--- src/rtl/pipeline_ctrl_pkg.sv ---
// Shared stage indices, muldiv FSM encoding and per-hazard stage masks
// for the pipeline hazard controller.
package pipeline_ctrl_pkg;

    localparam int NUM_STG = 5;
    localparam int STG_F   = 0;
    localparam int STG_D   = 1;
    localparam int STG_E   = 2;
    localparam int STG_M   = 3;
    localparam int STG_W   = 4;

    typedef enum logic [1:0] {IDLE, BUSY, DONE} muldiv_state_t;

    function automatic logic [NUM_STG-1:0] stg_bit(input int s);
        logic [NUM_STG-1:0] m;
        m    = '0;
        m[s] = 1'b1;
        return m;
    endfunction

    localparam logic [NUM_STG-1:0] MASK_ALL       = '1;
    // Redirect kills everything younger than memory; memory and writeback retire.
    localparam logic [NUM_STG-1:0] MASK_RD_NULL   = stg_bit(STG_F) | stg_bit(STG_D) | stg_bit(STG_E);
    localparam logic [NUM_STG-1:0] MASK_MW_STALL  = stg_bit(STG_F) | stg_bit(STG_D) | stg_bit(STG_E)
                                                  | stg_bit(STG_M);
    localparam logic [NUM_STG-1:0] MASK_MW_BUBBLE = stg_bit(STG_W);
    localparam logic [NUM_STG-1:0] MASK_HZ_STALL  = stg_bit(STG_F) | stg_bit(STG_D);
    localparam logic [NUM_STG-1:0] MASK_HZ_BUBBLE = stg_bit(STG_E);

endpackage

--- src/rtl/muldiv_sequencer.sv ---
// Busy-counter FSM tracking the execute latency of the iterative multiplier/divider.
module muldiv_sequencer
    import pipeline_ctrl_pkg::*;
#(
    parameter int MULT_CYCLES = 4,
    parameter int DIV_CYCLES  = 32,
    parameter int CNT_W       = 6
) (
    input  logic clk,
    input  logic rst_n,
    input  logic start_i,
    input  logic is_div_i,
    input  logic accept_i,
    output logic busy_o,
    output logic done_o
);

    localparam logic [CNT_W-1:0] MULT_LOAD = CNT_W'(MULT_CYCLES - 1);
    localparam logic [CNT_W-1:0] DIV_LOAD  = CNT_W'(DIV_CYCLES - 1);

    muldiv_state_t    state_q, state_d;
    logic [CNT_W-1:0] cnt_q, cnt_d;
    logic [CNT_W-1:0] load;
    logic             launch;

    always_ff @(posedge clk or negedge rst_n) begin
        if (!rst_n) begin
            state_q <= IDLE;
            cnt_q   <= '0;
        end else begin
            state_q <= state_d;
            cnt_q   <= cnt_d;
        end
    end

    always_comb begin
        state_d = state_q;
        cnt_d   = cnt_q;
        launch  = start_i & accept_i;
        load    = is_div_i ? DIV_LOAD : MULT_LOAD;
        case (state_q)
            IDLE, DONE: begin
                if (launch) begin
                    cnt_d   = load;
                    // Single-cycle ops have nothing to count down.
                    state_d = (load == '0) ? DONE : BUSY;
                end else begin
                    state_d = IDLE;
                end
            end
            BUSY: begin
                if (cnt_q == '0) state_d = DONE;
                else             cnt_d   = cnt_q - 1'b1;
            end
            default: state_d = IDLE;
        endcase
    end

    assign busy_o = (state_q == BUSY);
    assign done_o = (state_q == DONE);

endmodule

--- src/rtl/pipeline_hazard_controller.sv ---
// Central stall/bubble/nullify generator: load-use, HI/LO, memory-wait and
// redirect handling, plus sequencing of the multi-cycle mult/div unit.
module pipeline_hazard_controller
    import pipeline_ctrl_pkg::*;
#(
    parameter int MULT_CYCLES = 4,
    parameter int DIV_CYCLES  = 32,
    parameter int CNT_W       = 6
) (
    input  logic               clk,
    input  logic               reset,
    input  logic [4:0]         dec_rs,
    input  logic [4:0]         dec_rt,
    input  logic               dec_use_rs,
    input  logic               dec_use_rt,
    input  logic               dec_reads_hilo,
    input  logic               ex_is_load,
    input  logic [4:0]         ex_dest_reg,
    input  logic               ex_muldiv_start,
    input  logic               ex_is_div,
    input  logic               mem_req,
    input  logic               mem_ready,
    input  logic               redirect,
    output logic [NUM_STG-1:0] stall,
    output logic [NUM_STG-1:0] bubble,
    output logic [NUM_STG-1:0] nullify,
    output logic               muldiv_busy,
    output logic               muldiv_done
);

    logic mw, rd, hl, lu, accept;

    assign mw = mem_req & ~mem_ready;
    // A redirect under memory wait is held by the producer until the wait clears.
    assign rd = redirect & ~mw;
    assign hl = dec_reads_hilo & (muldiv_busy | ex_muldiv_start);
    assign lu = ex_is_load & (ex_dest_reg != 5'd0)
              & ((dec_use_rs & (dec_rs == ex_dest_reg)) | (dec_use_rt & (dec_rt == ex_dest_reg)));

    // A start under redirect belongs to a flushed instruction; under MW it will reissue.
    assign accept = ~(mw | rd);

    muldiv_sequencer #(
        .MULT_CYCLES (MULT_CYCLES),
        .DIV_CYCLES  (DIV_CYCLES),
        .CNT_W       (CNT_W)
    ) u_seq (
        .clk      (clk),
        .rst_n    (reset),
        .start_i  (ex_muldiv_start),
        .is_div_i (ex_is_div),
        .accept_i (accept),
        .busy_o   (muldiv_busy),
        .done_o   (muldiv_done)
    );

    always_comb begin
        stall   = '0;
        bubble  = '0;
        nullify = '0;
        if (!reset) begin
            nullify = MASK_ALL;
        end else if (rd) begin
            nullify = MASK_RD_NULL;
        end else if (mw) begin
            stall  = MASK_MW_STALL;
            bubble = MASK_MW_BUBBLE;
        end else if (hl | lu) begin
            stall  = MASK_HZ_STALL;
            bubble = MASK_HZ_BUBBLE;
        end
    end

endmodule
--- config.mk ---
export PLATFORM = asap7
export DESIGN_NAME = pipeline_hazard_controller
export DESIGN_NICKNAME = d
export VERILOG_FILES = /design/src/rtl/pipeline_ctrl_pkg.sv /design/src/rtl/muldiv_sequencer.sv /design/src/rtl/pipeline_hazard_controller.sv
export SDC_FILE = /design/constraint.sdc
export NUM_CORES = 1
export LEC_CHECK = 0
export CAP_MARGIN = 20
export CORE_MARGIN = 1
export CORE_UTILIZATION = 56
export CORNER = BC
export CTS_BUF_LIST = BUFx8_ASAP7_75t_R
export DETAILED_ROUTE_END_ITERATION = 8
export DONT_BUFFER_PORTS = 1
export HOLD_SLACK_MARGIN = 6.0
export PLACE_DENSITY = 0.82
export SKIP_LAST_GASP = 1
export SYNTH_ARGS = -nofsm -noshare
export SYNTH_HDL_FRONTEND = slang
export SYNTH_SLANG_ARGS = --single-unit
export TNS_END_PERCENT = 5
--- constraint.sdc ---
# times in ps, capacitances in fF
create_clock -name clk -period 170 [get_ports clk]
set_input_delay 8.5 -clock clk [delete_from_list [all_inputs] [get_ports clk]]
set_output_delay 8.5 -clock clk [all_outputs]
set_load 2 [all_outputs]
==> impl_metrics.env, run 1 <==
export IMPL_n_antenna_cell=0
export IMPL_tns_ps=0
export IMPL_slowest_stage="DFFASRHQNx1"
export IMPL_core_area_um2=18.90
export IMPL_die_area_um2=41.62
export IMPL_slew_violations=0
export IMPL_synth_area_top_cells="DFFASRHQNx1 (27%), XNOR2x2 (14%), BUFx2 (7.2%)"
export IMPL_crit_path_start_kind="flop"
export IMPL_grt_pass1_vias=863
export IMPL_cts_tree="built"
export IMPL_multiInputGateArea_um2=6.692
export IMPL_nets=136
export IMPL_htree_levels=1
export IMPL_seq_area_um2=3.033
export IMPL_seq_area_frac_synth_pct=27.33
export IMPL_worstPathBufferInverterCount=2
export IMPL_route_m4_wl_um=33
export IMPL_skew_ps=0.7059
export IMPL_syn_area_um2=11.10
export IMPL_cpPeakStageDelay_ps=43
export IMPL_period_share_pct=99.09
export IMPL_syn_area_per_cell_um2=0.1275
export IMPL_drive_gt1_share_pct=50.93
export IMPL_setup_violations=0
export IMPL_fillers=119
export IMPL_worst_skew_pair_late_latency_ps=31
export IMPL_drtAntennaViolNets=0
export IMPL_relSlewSlack_pct=81.72
export IMPL_grt_ovfl_total=0
export IMPL_drt_total_wl_um=224
export IMPL_fmax_mhz=5936
export IMPL_grt_total_usage_pct=6.918
export IMPL_critical_path_class="flop to primary output"
export IMPL_grt_pass1_wl_um=360
export IMPL_drcViolationCount=0
export IMPL_yosys_warnings=1
export IMPL_dr_first_iter_drc_count=27
export IMPL_area_growth_syn_to_layout_pct=24.45
export IMPL_fin_crit_ps=168.5
export IMPL_synth_top_area_share_pct=27.33
export IMPL_portBuffers=0
export IMPL_vias=856
export IMPL_worst_slew_pin_transition_ps=58.49
export IMPL_yosysUniqueCellTypes=27
export IMPL_dp_hpwl_um=179.4
export IMPL_clockBufferDepth=2
export IMPL_dp_cells=127
export IMPL_finalHoldViolations=0
export IMPL_layout_common_cells="INVx1 (11), BUFx3 (11), XNOR2x2 (10)"
export IMPL_crit_family="compound AO/OA/AOI/OAI gates"
export IMPL_start_util_pct=58.72
export IMPL_worstHoldPathType="input pin to flop"
export IMPL_instances_no_fill=140
export IMPL_peakVddDrop_v=0.01491
export IMPL_grt_max_degree=9
export IMPL_p_leak_nw=7.824
export IMPL_cts_buffers=3
export IMPL_place_gp_congestion=0.4748
export IMPL_worst_path_max_fanout=5
export IMPL_row_count=16
export IMPL_cts_sinks=8
export IMPL_cap_viol_max_count=0
export IMPL_detail_route_first_pass_iterations=3
export IMPL_clockRootBuffer="BUFx8"
export IMPL_worstPathRequired_ps=162
export IMPL_die_height_um=6.451
export IMPL_dieWidth_um=6.451
export IMPL_io_pins=43
export IMPL_crit_chain="INVx1 -> NAND2x2 -> INVx3 -> OA211x2 -> AO211x2"
export IMPL_wl_per_cell_um=1.600
export IMPL_yosys_area_top_type="DFFASRHQNx1"
export IMPL_clkTransAtPathRegs_ps=8
export IMPL_ys_seq_elements=8
export IMPL_powerDensity_nw_per_um2=39420
export IMPL_wl_m3_um=99
export IMPL_arrival_ps=160
export IMPL_rsz0062_at_grt="yes"
export IMPL_status="completed"
export IMPL_post_drt_via_cell_ratio=6.114
export IMPL_synthCells=87
export IMPL_m2Wirelength_um=65
export IMPL_endpoint_kind="primary output"
[worst register-to-register path, stage by stage (launching register included)]
cell	delay, ps
DFFASRHQNx1	46
AND5x2	33
AOI211x1	33
OA22x2	33
OAI22x1	9
[state kept, by name, summed over array words and instances, names as in the netlist]
signal         flops
u_seq.state_q      2
u_seq.cnt_q        6
[metrics by stage]
step | worst slack [ps] | power, mW | area, um^2 | hold WS, ps | util, %
floorplan | -3.282 | 0.3515 | 11.59 | -8.404 | -
global placement | 7.666 | 0.4095 | 12.51 | -8.193 | 66.20
detailed placement | 4.574 | 0.4128 | 12.51 | -8.182 | 66.20
CTS | 1.442 | 0.5399 | 13.79 | 10.00 | 72.99
global route | -0.8687 | 0.5591 | 13.81 | 12.03 | 73.07
finish | 1.541 | 0.5443 | 13.81 | 10.51 | 73.07
[cell usage after synthesis (all sizes together)]
library cell / n
TIELO: 1
AOI211: 1
NOR2: 1
BUF: 11
OR4: 1
XNOR2: 10
AO32: 1
OAI22: 1
OA22: 5
OR5: 2
OA211: 3
INV: 12
AND3: 5
OA21: 4
OR3: 3
AND5: 1
DFFASRHQN: 8
AND4: 2
AND2: 6
AOI21: 1
NAND2: 3
AO211: 1
NOR3: 1
AO21: 2
TIEHI: 1
[final timing paths]
kind                                   from                to  slack, ps  depth (start not counted)
max                        u_seq.state_q[0]          stall[0]          2                          5
min                                 mem_req    u_seq.cnt_q[5]         11                          3
max reg2reg                  u_seq.cnt_q[4]    u_seq.cnt_q[4]          3                          4
min reg2reg                  u_seq.cnt_q[4]    u_seq.cnt_q[4]         41                          1
max in group asynchronous             reset    u_seq.cnt_q[2]        149                          4
min in group asynchronous             reset  u_seq.state_q[1]         11                          4
[report_power, final]
part | total (mW) | internal, mW | switching, mW
clock network | 0.108 | 0.0795 | 0.0282
logic | 0.303 | 0.169 | 0.134
registers | 0.133 | 0.110 | 0.0234
[final cells by class]
type,count,area share (%)
Multi-Input combinational cell,54,48.47
Sequential cell,8,21.96
Timing Repair Buffer,19,11.19
Tap cell,32,6.758
Inverter,12,4.013
Clock buffer,3,3.801
Tie cell,12,3.801
[what timing repair did]
action                                  in CTS  in global routing
setup buffers                                2                  0
hold buffers                                 8                  0
gates resized for setup                      0                  1
endpoints found under the setup margin       3                  5
endpoints found under the hold margin       12                  0
pin swaps                                    1                  2
[logic make-up after synthesis]
family          synth area share [%]
xor+xnor                       14.45
flops                          27.33
simple gates                   23.26
compound gates                 22.08
buf+inv                        12.09
other cells                   0.7884
[metal layers]
metal  up-vias  GRT usage, %  part of all wire [%]
M3          72         13.32                    44
M5           0         4.451                    11
M6           0             0                     0
M2         434         11.63                    29
M1         322             -                     -
M7           -             0                     0
M4          28         4.949                    15
Note: power is estimated with default switching activity, not from simulation.
==> inputs of run 2 (changes only) <==
==> constraint.sdc (replaced) <==
# times in ps, capacitances in fF
create_clock -name clk -period 170 [get_ports clk]
set_input_delay 8.5 -clock clk [delete_from_list [all_inputs] [get_ports clk]]
set_output_delay 8.5 -clock clk [all_outputs]
set_load 10 [all_outputs]
==> run 2 against run 1 <==
  * The flow now finishes with violations (setup timing)
  * Total power increased by 11%
  * First-iteration DRC count decreased by 81%
  * Wire length increased by 3.6%
  * Count of clock-buffer cells in the layout unchanged
==> impl_metrics.env, run 2 (synthesis gave the netlist of run 1 again) <==
export IMPL_status="finished with violations"
export IMPL_failed_checks="setup timing"
export IMPL_final_common_cell="BUFx3"
export IMPL_cpPeakStageDelay_ps=45
export IMPL_skew_ps=0.5576
export IMPL_detail_route_first_pass_iterations=2
export IMPL_wl_per_cell_um=1.578
export IMPL_worstHoldPathType="input pin to asynchronous set/reset pin"
export IMPL_slew_violations=0
export IMPL_layout_common_cells="BUFx3 (16), XNOR2x2 (10), INVx1 (10)"
export IMPL_dr_first_iter_drc_count=5
export IMPL_place_gp_congestion=0.4800
export IMPL_vias=894
export IMPL_regMostFlops="u_seq.cnt_q"
export IMPL_power_total_mw=0.6016
export IMPL_period_share_pct=104.3
export IMPL_arrival_ps=169
export IMPL_critical_path_class="flop to primary output"
export IMPL_grt_ovfl_total=0
export IMPL_crit_chain="INVx2 -> NAND2x2 -> INVx4 -> OA211x2 -> AO211x2 -> BUFx12f"
export IMPL_slowest_stage="DFFASRHQNx1"
export IMPL_fmax_mhz=5638
export IMPL_grt_total_usage_pct=7.553
export IMPL_area_growth_syn_to_layout_pct=32.33
export IMPL_powerDensity_nw_per_um2=40980
export IMPL_grt_pass1_wl_um=394
export IMPL_crit_path_start_kind="flop"
export IMPL_endpoint_kind="primary output"
export IMPL_placed_area_um2=13.11
export IMPL_drive_gt1_share_pct=54.78
export IMPL_core_area_um2=18.90
export IMPL_utilization_pct=77.70
export IMPL_cts_buffers=3
export IMPL_cap_viol_max_count=0
export IMPL_worst_path_max_fanout=2
export IMPL_largest_register_ffs=6
export IMPL_instances_no_fill=147
export IMPL_n_antenna_cell=0
export IMPL_start_util_pct=58.72
export IMPL_finalHoldViolations=0
export IMPL_dpl_worst_slack_ps=7.271
export IMPL_clkTransAtPathRegs_ps=8
export IMPL_p_leak_nw=8.786
export IMPL_fin_crit_ps=177.4
export IMPL_worst_skew_pair_late_latency_ps=31
export IMPL_worstPathRequired_ps=162
export IMPL_setup_violations=3
export IMPL_relSlewSlack_pct=60.08
export IMPL_reg_top3="u_seq.cnt_q x6, u_seq.state_q x2"
export IMPL_grt_max_degree=9
export IMPL_drt_total_wl_um=232
export IMPL_row_count=16
export IMPL_portBuffers=0
export IMPL_rsz0062_at_grt="yes"
export IMPL_worst_slack_ps=-7.357
export IMPL_grt_pass1_vias=897
export IMPL_clockRootBuffer="BUFx8"
export IMPL_tns_ps=-18.54
export IMPL_fillers=98
export IMPL_io_pins=43
export IMPL_dieWidth_um=6.451
export IMPL_cts_tree="built"
export IMPL_post_drt_via_cell_ratio=6.082
export IMPL_cts_sinks=8
export IMPL_clockBufferDepth=2
export IMPL_nets=143
export IMPL_fin_area_um2=14.68
export IMPL_dp_hpwl_um=176.4
export IMPL_drtAntennaViolNets=0
export IMPL_dp_cells=132
export IMPL_drcViolationCount=0
export IMPL_htree_levels=1
export IMPL_worst_slew_pin_transition_ps=127.7
export IMPL_hold_ws_ps=10.62
export IMPL_die_height_um=6.451
export IMPL_die_area_um2=41.62
export IMPL_peakVddDrop_v=0.01345
export IMPL_r2r_slack_ps=3
==> run 2: per-layer routing <==
layer  wire length (um)  track usage, %  vias up
M1                    -               -      336
M2                   77           14.65      456
M3                   99           13.78       68
M4                   28           3.333       34
M5                   26           5.797        0
M6                    0               0        0
M7                    0               0        -
==> run 2: cell type report <==
type	count	area [um^2]	area share [%]
clock buffer	3	0.5249	3.575
inverter	12	0.5832	3.972
multi-input combinational	54	6.692	45.58
sequential	8	3.033	20.66
tap	32	0.9331	6.355
tie	12	0.5249	3.575
timing repair buffer	26	2.391	16.29
==> run 2: what timing repair did <==
item | 4_1_cts | 5_1_grt
pin swaps | 2 | 2
setup endpoints to repair | 3 | 5
setup buffers | 3 | 1
hold buffers | 8 | 0
endpoints found under the hold margin | 12 | 0
gates resized for setup | 1 | 0
==> run 2: path summary, 6_finish.rpt <==
check,from,endpoint,cells after the start
max in group asynchronous,reset,u_seq.cnt_q[3],4
min in group clk,mem_req,u_seq.cnt_q[5],3
worst max register to register,u_seq.state_q[0],u_seq.cnt_q[2],5
worst min-delay path,reset,u_seq.cnt_q[0],4
worst min register to register,u_seq.cnt_q[4],u_seq.cnt_q[4],1
worst max-delay path,u_seq.state_q[0],stall[0],6
==> run 2: power breakdown <==
| part | switching, mW | internal [mW] |
|---|---|---|
| Clock | 0.0258 | 0.0795 |
| Combinational | 0.177 | 0.185 |
| Sequential | 0.0243 | 0.110 |
| Total | 0.227 | 0.375 |
==> run 2: critical path: cells and delay by family (launching register included) <==
family / cells / cell delay (ps)
AOI/OAI and AO/OA: 2 / 43
buffers and inverters: 3 / 34
DFF: 1 / 45
and+or+nand+nor: 1 / 12
==> inputs of run 3 (changes only) <==
--- a/config.mk
+++ b/config.mk
@@ -13,7 +13,7 @@
 export DETAILED_ROUTE_END_ITERATION = 8
 export DONT_BUFFER_PORTS = 1
 export HOLD_SLACK_MARGIN = 6.0
-export PLACE_DENSITY = 0.82
+export PLACE_DENSITY = 0.79
 export SKIP_LAST_GASP = 1
 export SYNTH_ARGS = -nofsm -noshare
 export SYNTH_HDL_FRONTEND = slang
==> constraint.sdc (replaced) <==
# times in ps, capacitances in fF
create_clock -name clk -period 190 [get_ports clk]
set_input_delay 9.5 -clock clk [delete_from_list [all_inputs] [get_ports clk]]
set_output_delay 9.5 -clock clk [all_outputs]
set_load 10 [all_outputs]
==> run 3 against run 2 <==
  * The run now ends clean
  * Core utilization down 4.9 points
  * Critical path depth decreased by 1
  * Sequential power down 7%
  * Global-route usage down 0.53 points
  * Critical path type unchanged
  * Critical endpoint unchanged
  * Highest routed layer unchanged
==> impl_metrics.env, run 3 (synthesis gave the netlist of run 1 again) <==
export IMPL_n_antenna_cell=0
export IMPL_power_total_mw=0.5083
export IMPL_grt_ovfl_total=0
export IMPL_r2r_cells=4
export IMPL_dp_cells=125
export IMPL_crit_family="flip-flops"
export IMPL_instances_no_fill=138
export IMPL_worst_path_max_fanout=5
export IMPL_area_growth_syn_to_layout_pct=23.92
export IMPL_portBuffers=0
export IMPL_clockRootBuffer="BUFx8"
export IMPL_drive_gt1_share_pct=51.89
export IMPL_drcViolationCount=0
export IMPL_r2r_start="u_seq.cnt_q[3]"
export IMPL_detail_route_first_pass_iterations=2
export IMPL_fin_area_um2=13.75
export IMPL_min_to="u_seq.cnt_q[4]"
export IMPL_cts_sinks=8
export IMPL_hold_ws_ps=7.650
export IMPL_worstPathBufferInverterCount=2
export IMPL_worst_skew_pair_late_latency_ps=32
export IMPL_largest_register_ffs=6
export IMPL_fin_crit_ps=184.8
export IMPL_dieWidth_um=6.451
export IMPL_grt_pass1_vias=867
export IMPL_clkTransAtPathRegs_ps=7
export IMPL_relSlewSlack_pct=60.16
export IMPL_fillers=110
export IMPL_regMostFlops="u_seq.cnt_q"
export IMPL_nets=134
export IMPL_vias=860
export IMPL_fmax_mhz=5413
export IMPL_skew_ps=0.5842
export IMPL_cpPeakStageDelay_ps=51
export IMPL_cp_depth=5
export IMPL_placed_area_um2=12.44
export IMPL_clockBufferDepth=2
export IMPL_die_area_um2=41.62
export IMPL_cap_viol_max_count=0
export IMPL_peakVddDrop_v=0.01004
export IMPL_wl_per_cell_um=1.587
export IMPL_post_drt_via_cell_ratio=6.232
export IMPL_grt_pass1_wl_um=360
export IMPL_min_from="ex_is_div"
export IMPL_place_gp_congestion=0.4833
export IMPL_die_height_um=6.451
export IMPL_cts_buffers=3
export IMPL_grt_max_degree=9
export IMPL_rsz0062_at_grt="no"
export IMPL_grt_total_usage_pct=7.024
export IMPL_slowest_stage="DFFASRHQNx1"
export IMPL_crit_chain="NAND2x2 -> INVx4 -> OA211x2 -> AO211x2 -> BUFx6f"
export IMPL_htree_levels=1
export IMPL_crit_path_start_kind="flop"
export IMPL_row_count=16
export IMPL_period_share_pct=97.24
export IMPL_reg2reg_to="u_seq.cnt_q[2]"
export IMPL_worstHoldPathType="input pin to flop"
export IMPL_io_pins=43
export IMPL_start_util_pct=58.72
export IMPL_worstPathRequired_ps=181
export IMPL_setup_violations=0
export IMPL_cts_tree="built"
export IMPL_arrival_ps=175
export IMPL_status="completed"
export IMPL_slew_violations=0
export IMPL_powerDensity_nw_per_um2=36970
export IMPL_critical_path_class="flop to primary output"
export IMPL_drtAntennaViolNets=0
export IMPL_dp_hpwl_um=177.7
export IMPL_whs_path_depth=4
export IMPL_drt_total_wl_um=219
export IMPL_layout_common_cells="XNOR2x2 (10), INVx1 (10), BUFx3 (9)"
export IMPL_worst_slew_pin_transition_ps=127.5
export IMPL_dr_first_iter_drc_count=16
export IMPL_core_area_um2=18.90
export IMPL_endpoint_kind="primary output"
export IMPL_p_leak_nw=7.776
export IMPL_r2r_slack_ps=14
export IMPL_finalHoldViolations=0
export IMPL_reg_top3="u_seq.cnt_q x6, u_seq.state_q x2"
run 3: cell count changes in the layout (fill, tap and decap cells not counted):
cell and change:
BUFx3 -7, AO21x2 +1, BUFx2 -1, AO21x1 -1
BUFx12f -1
run 3: worst min-delay path, delay by kind of cell:
family	cells	cell delay (ps)
AO/OA/AOI/OAI	2	14
buffers and inverters	2	27
run 3: how the worst max path moves through the flow:
| stage | from | to | slack, ps |
|---|---|---|---|
| final | u_seq.state_q[1] | stall[0] | 5 |
| after floorplan | u_seq.state_q[0] | stall[1] | 1 |
| after CTS | u_seq.state_q[0] | stall[0] | -1 |
| after global routing | u_seq.state_q[1] | stall[1] | 0.1 |
| after global placement | u_seq.cnt_q[3] | u_seq.cnt_q[2] | 18 |
| after detailed placement | u_seq.cnt_q[3] | u_seq.cnt_q[2] | 16 |
run 3: per-stage QoR:
stage	util, %	worst slack, ps	TNS [ps]
after floorplan	-	1.055	0
after global placement	65.82	17.78	0
after detailed placement	65.82	15.83	0
after CTS	71.37	-1.185	-2.340
after global routing	72.76	0.1364	0
final	72.76	5.249	0
run 3: routing by layer:
| metal | wire (um) | part of all wire [%] | up-vias | global-route usage, % |
|---|---|---|---|---|
| M1 | - | - | 318 | - |
| M2 | 60 | 27 | 430 | 11.35 |
| M3 | 94 | 43 | 81 | 12.33 |
| M4 | 31 | 14 | 31 | 4.444 |
| M5 | 32 | 15 | 0 | 7.246 |
| M6 | 0 | 0 | 0 | 0 |
| M7 | 0 | 0 | - | 0 |
run 3: final cells by class:
type	instances	area, um^2	share of cell area, %
multi-input combinational	54	6.707	48.78
sequential	8	3.033	22.06
timing repair buffer	17	1.443	10.50
tap	32	0.9331	6.787
inverter	12	0.5832	4.242
clock buffer	3	0.5249	3.818
tie	12	0.5249	3.818
run 3: repair_timing:
action	in CTS	in global routing
setup buffers	0	3
resized for setup	1	0
setup endpoints to repair	3	2
hold buffers	7	0
hold endpoints to repair	12	0
pin swaps	0	1
run 3: where the power goes:
part / leakage [nW] / internal, mW / switching, mW
clock network: 0.457 / 0.0711 / 0.0241
registers: 0.928 / 0.0985 / 0.0253
logic: 6.39 / 0.143 / 0.146
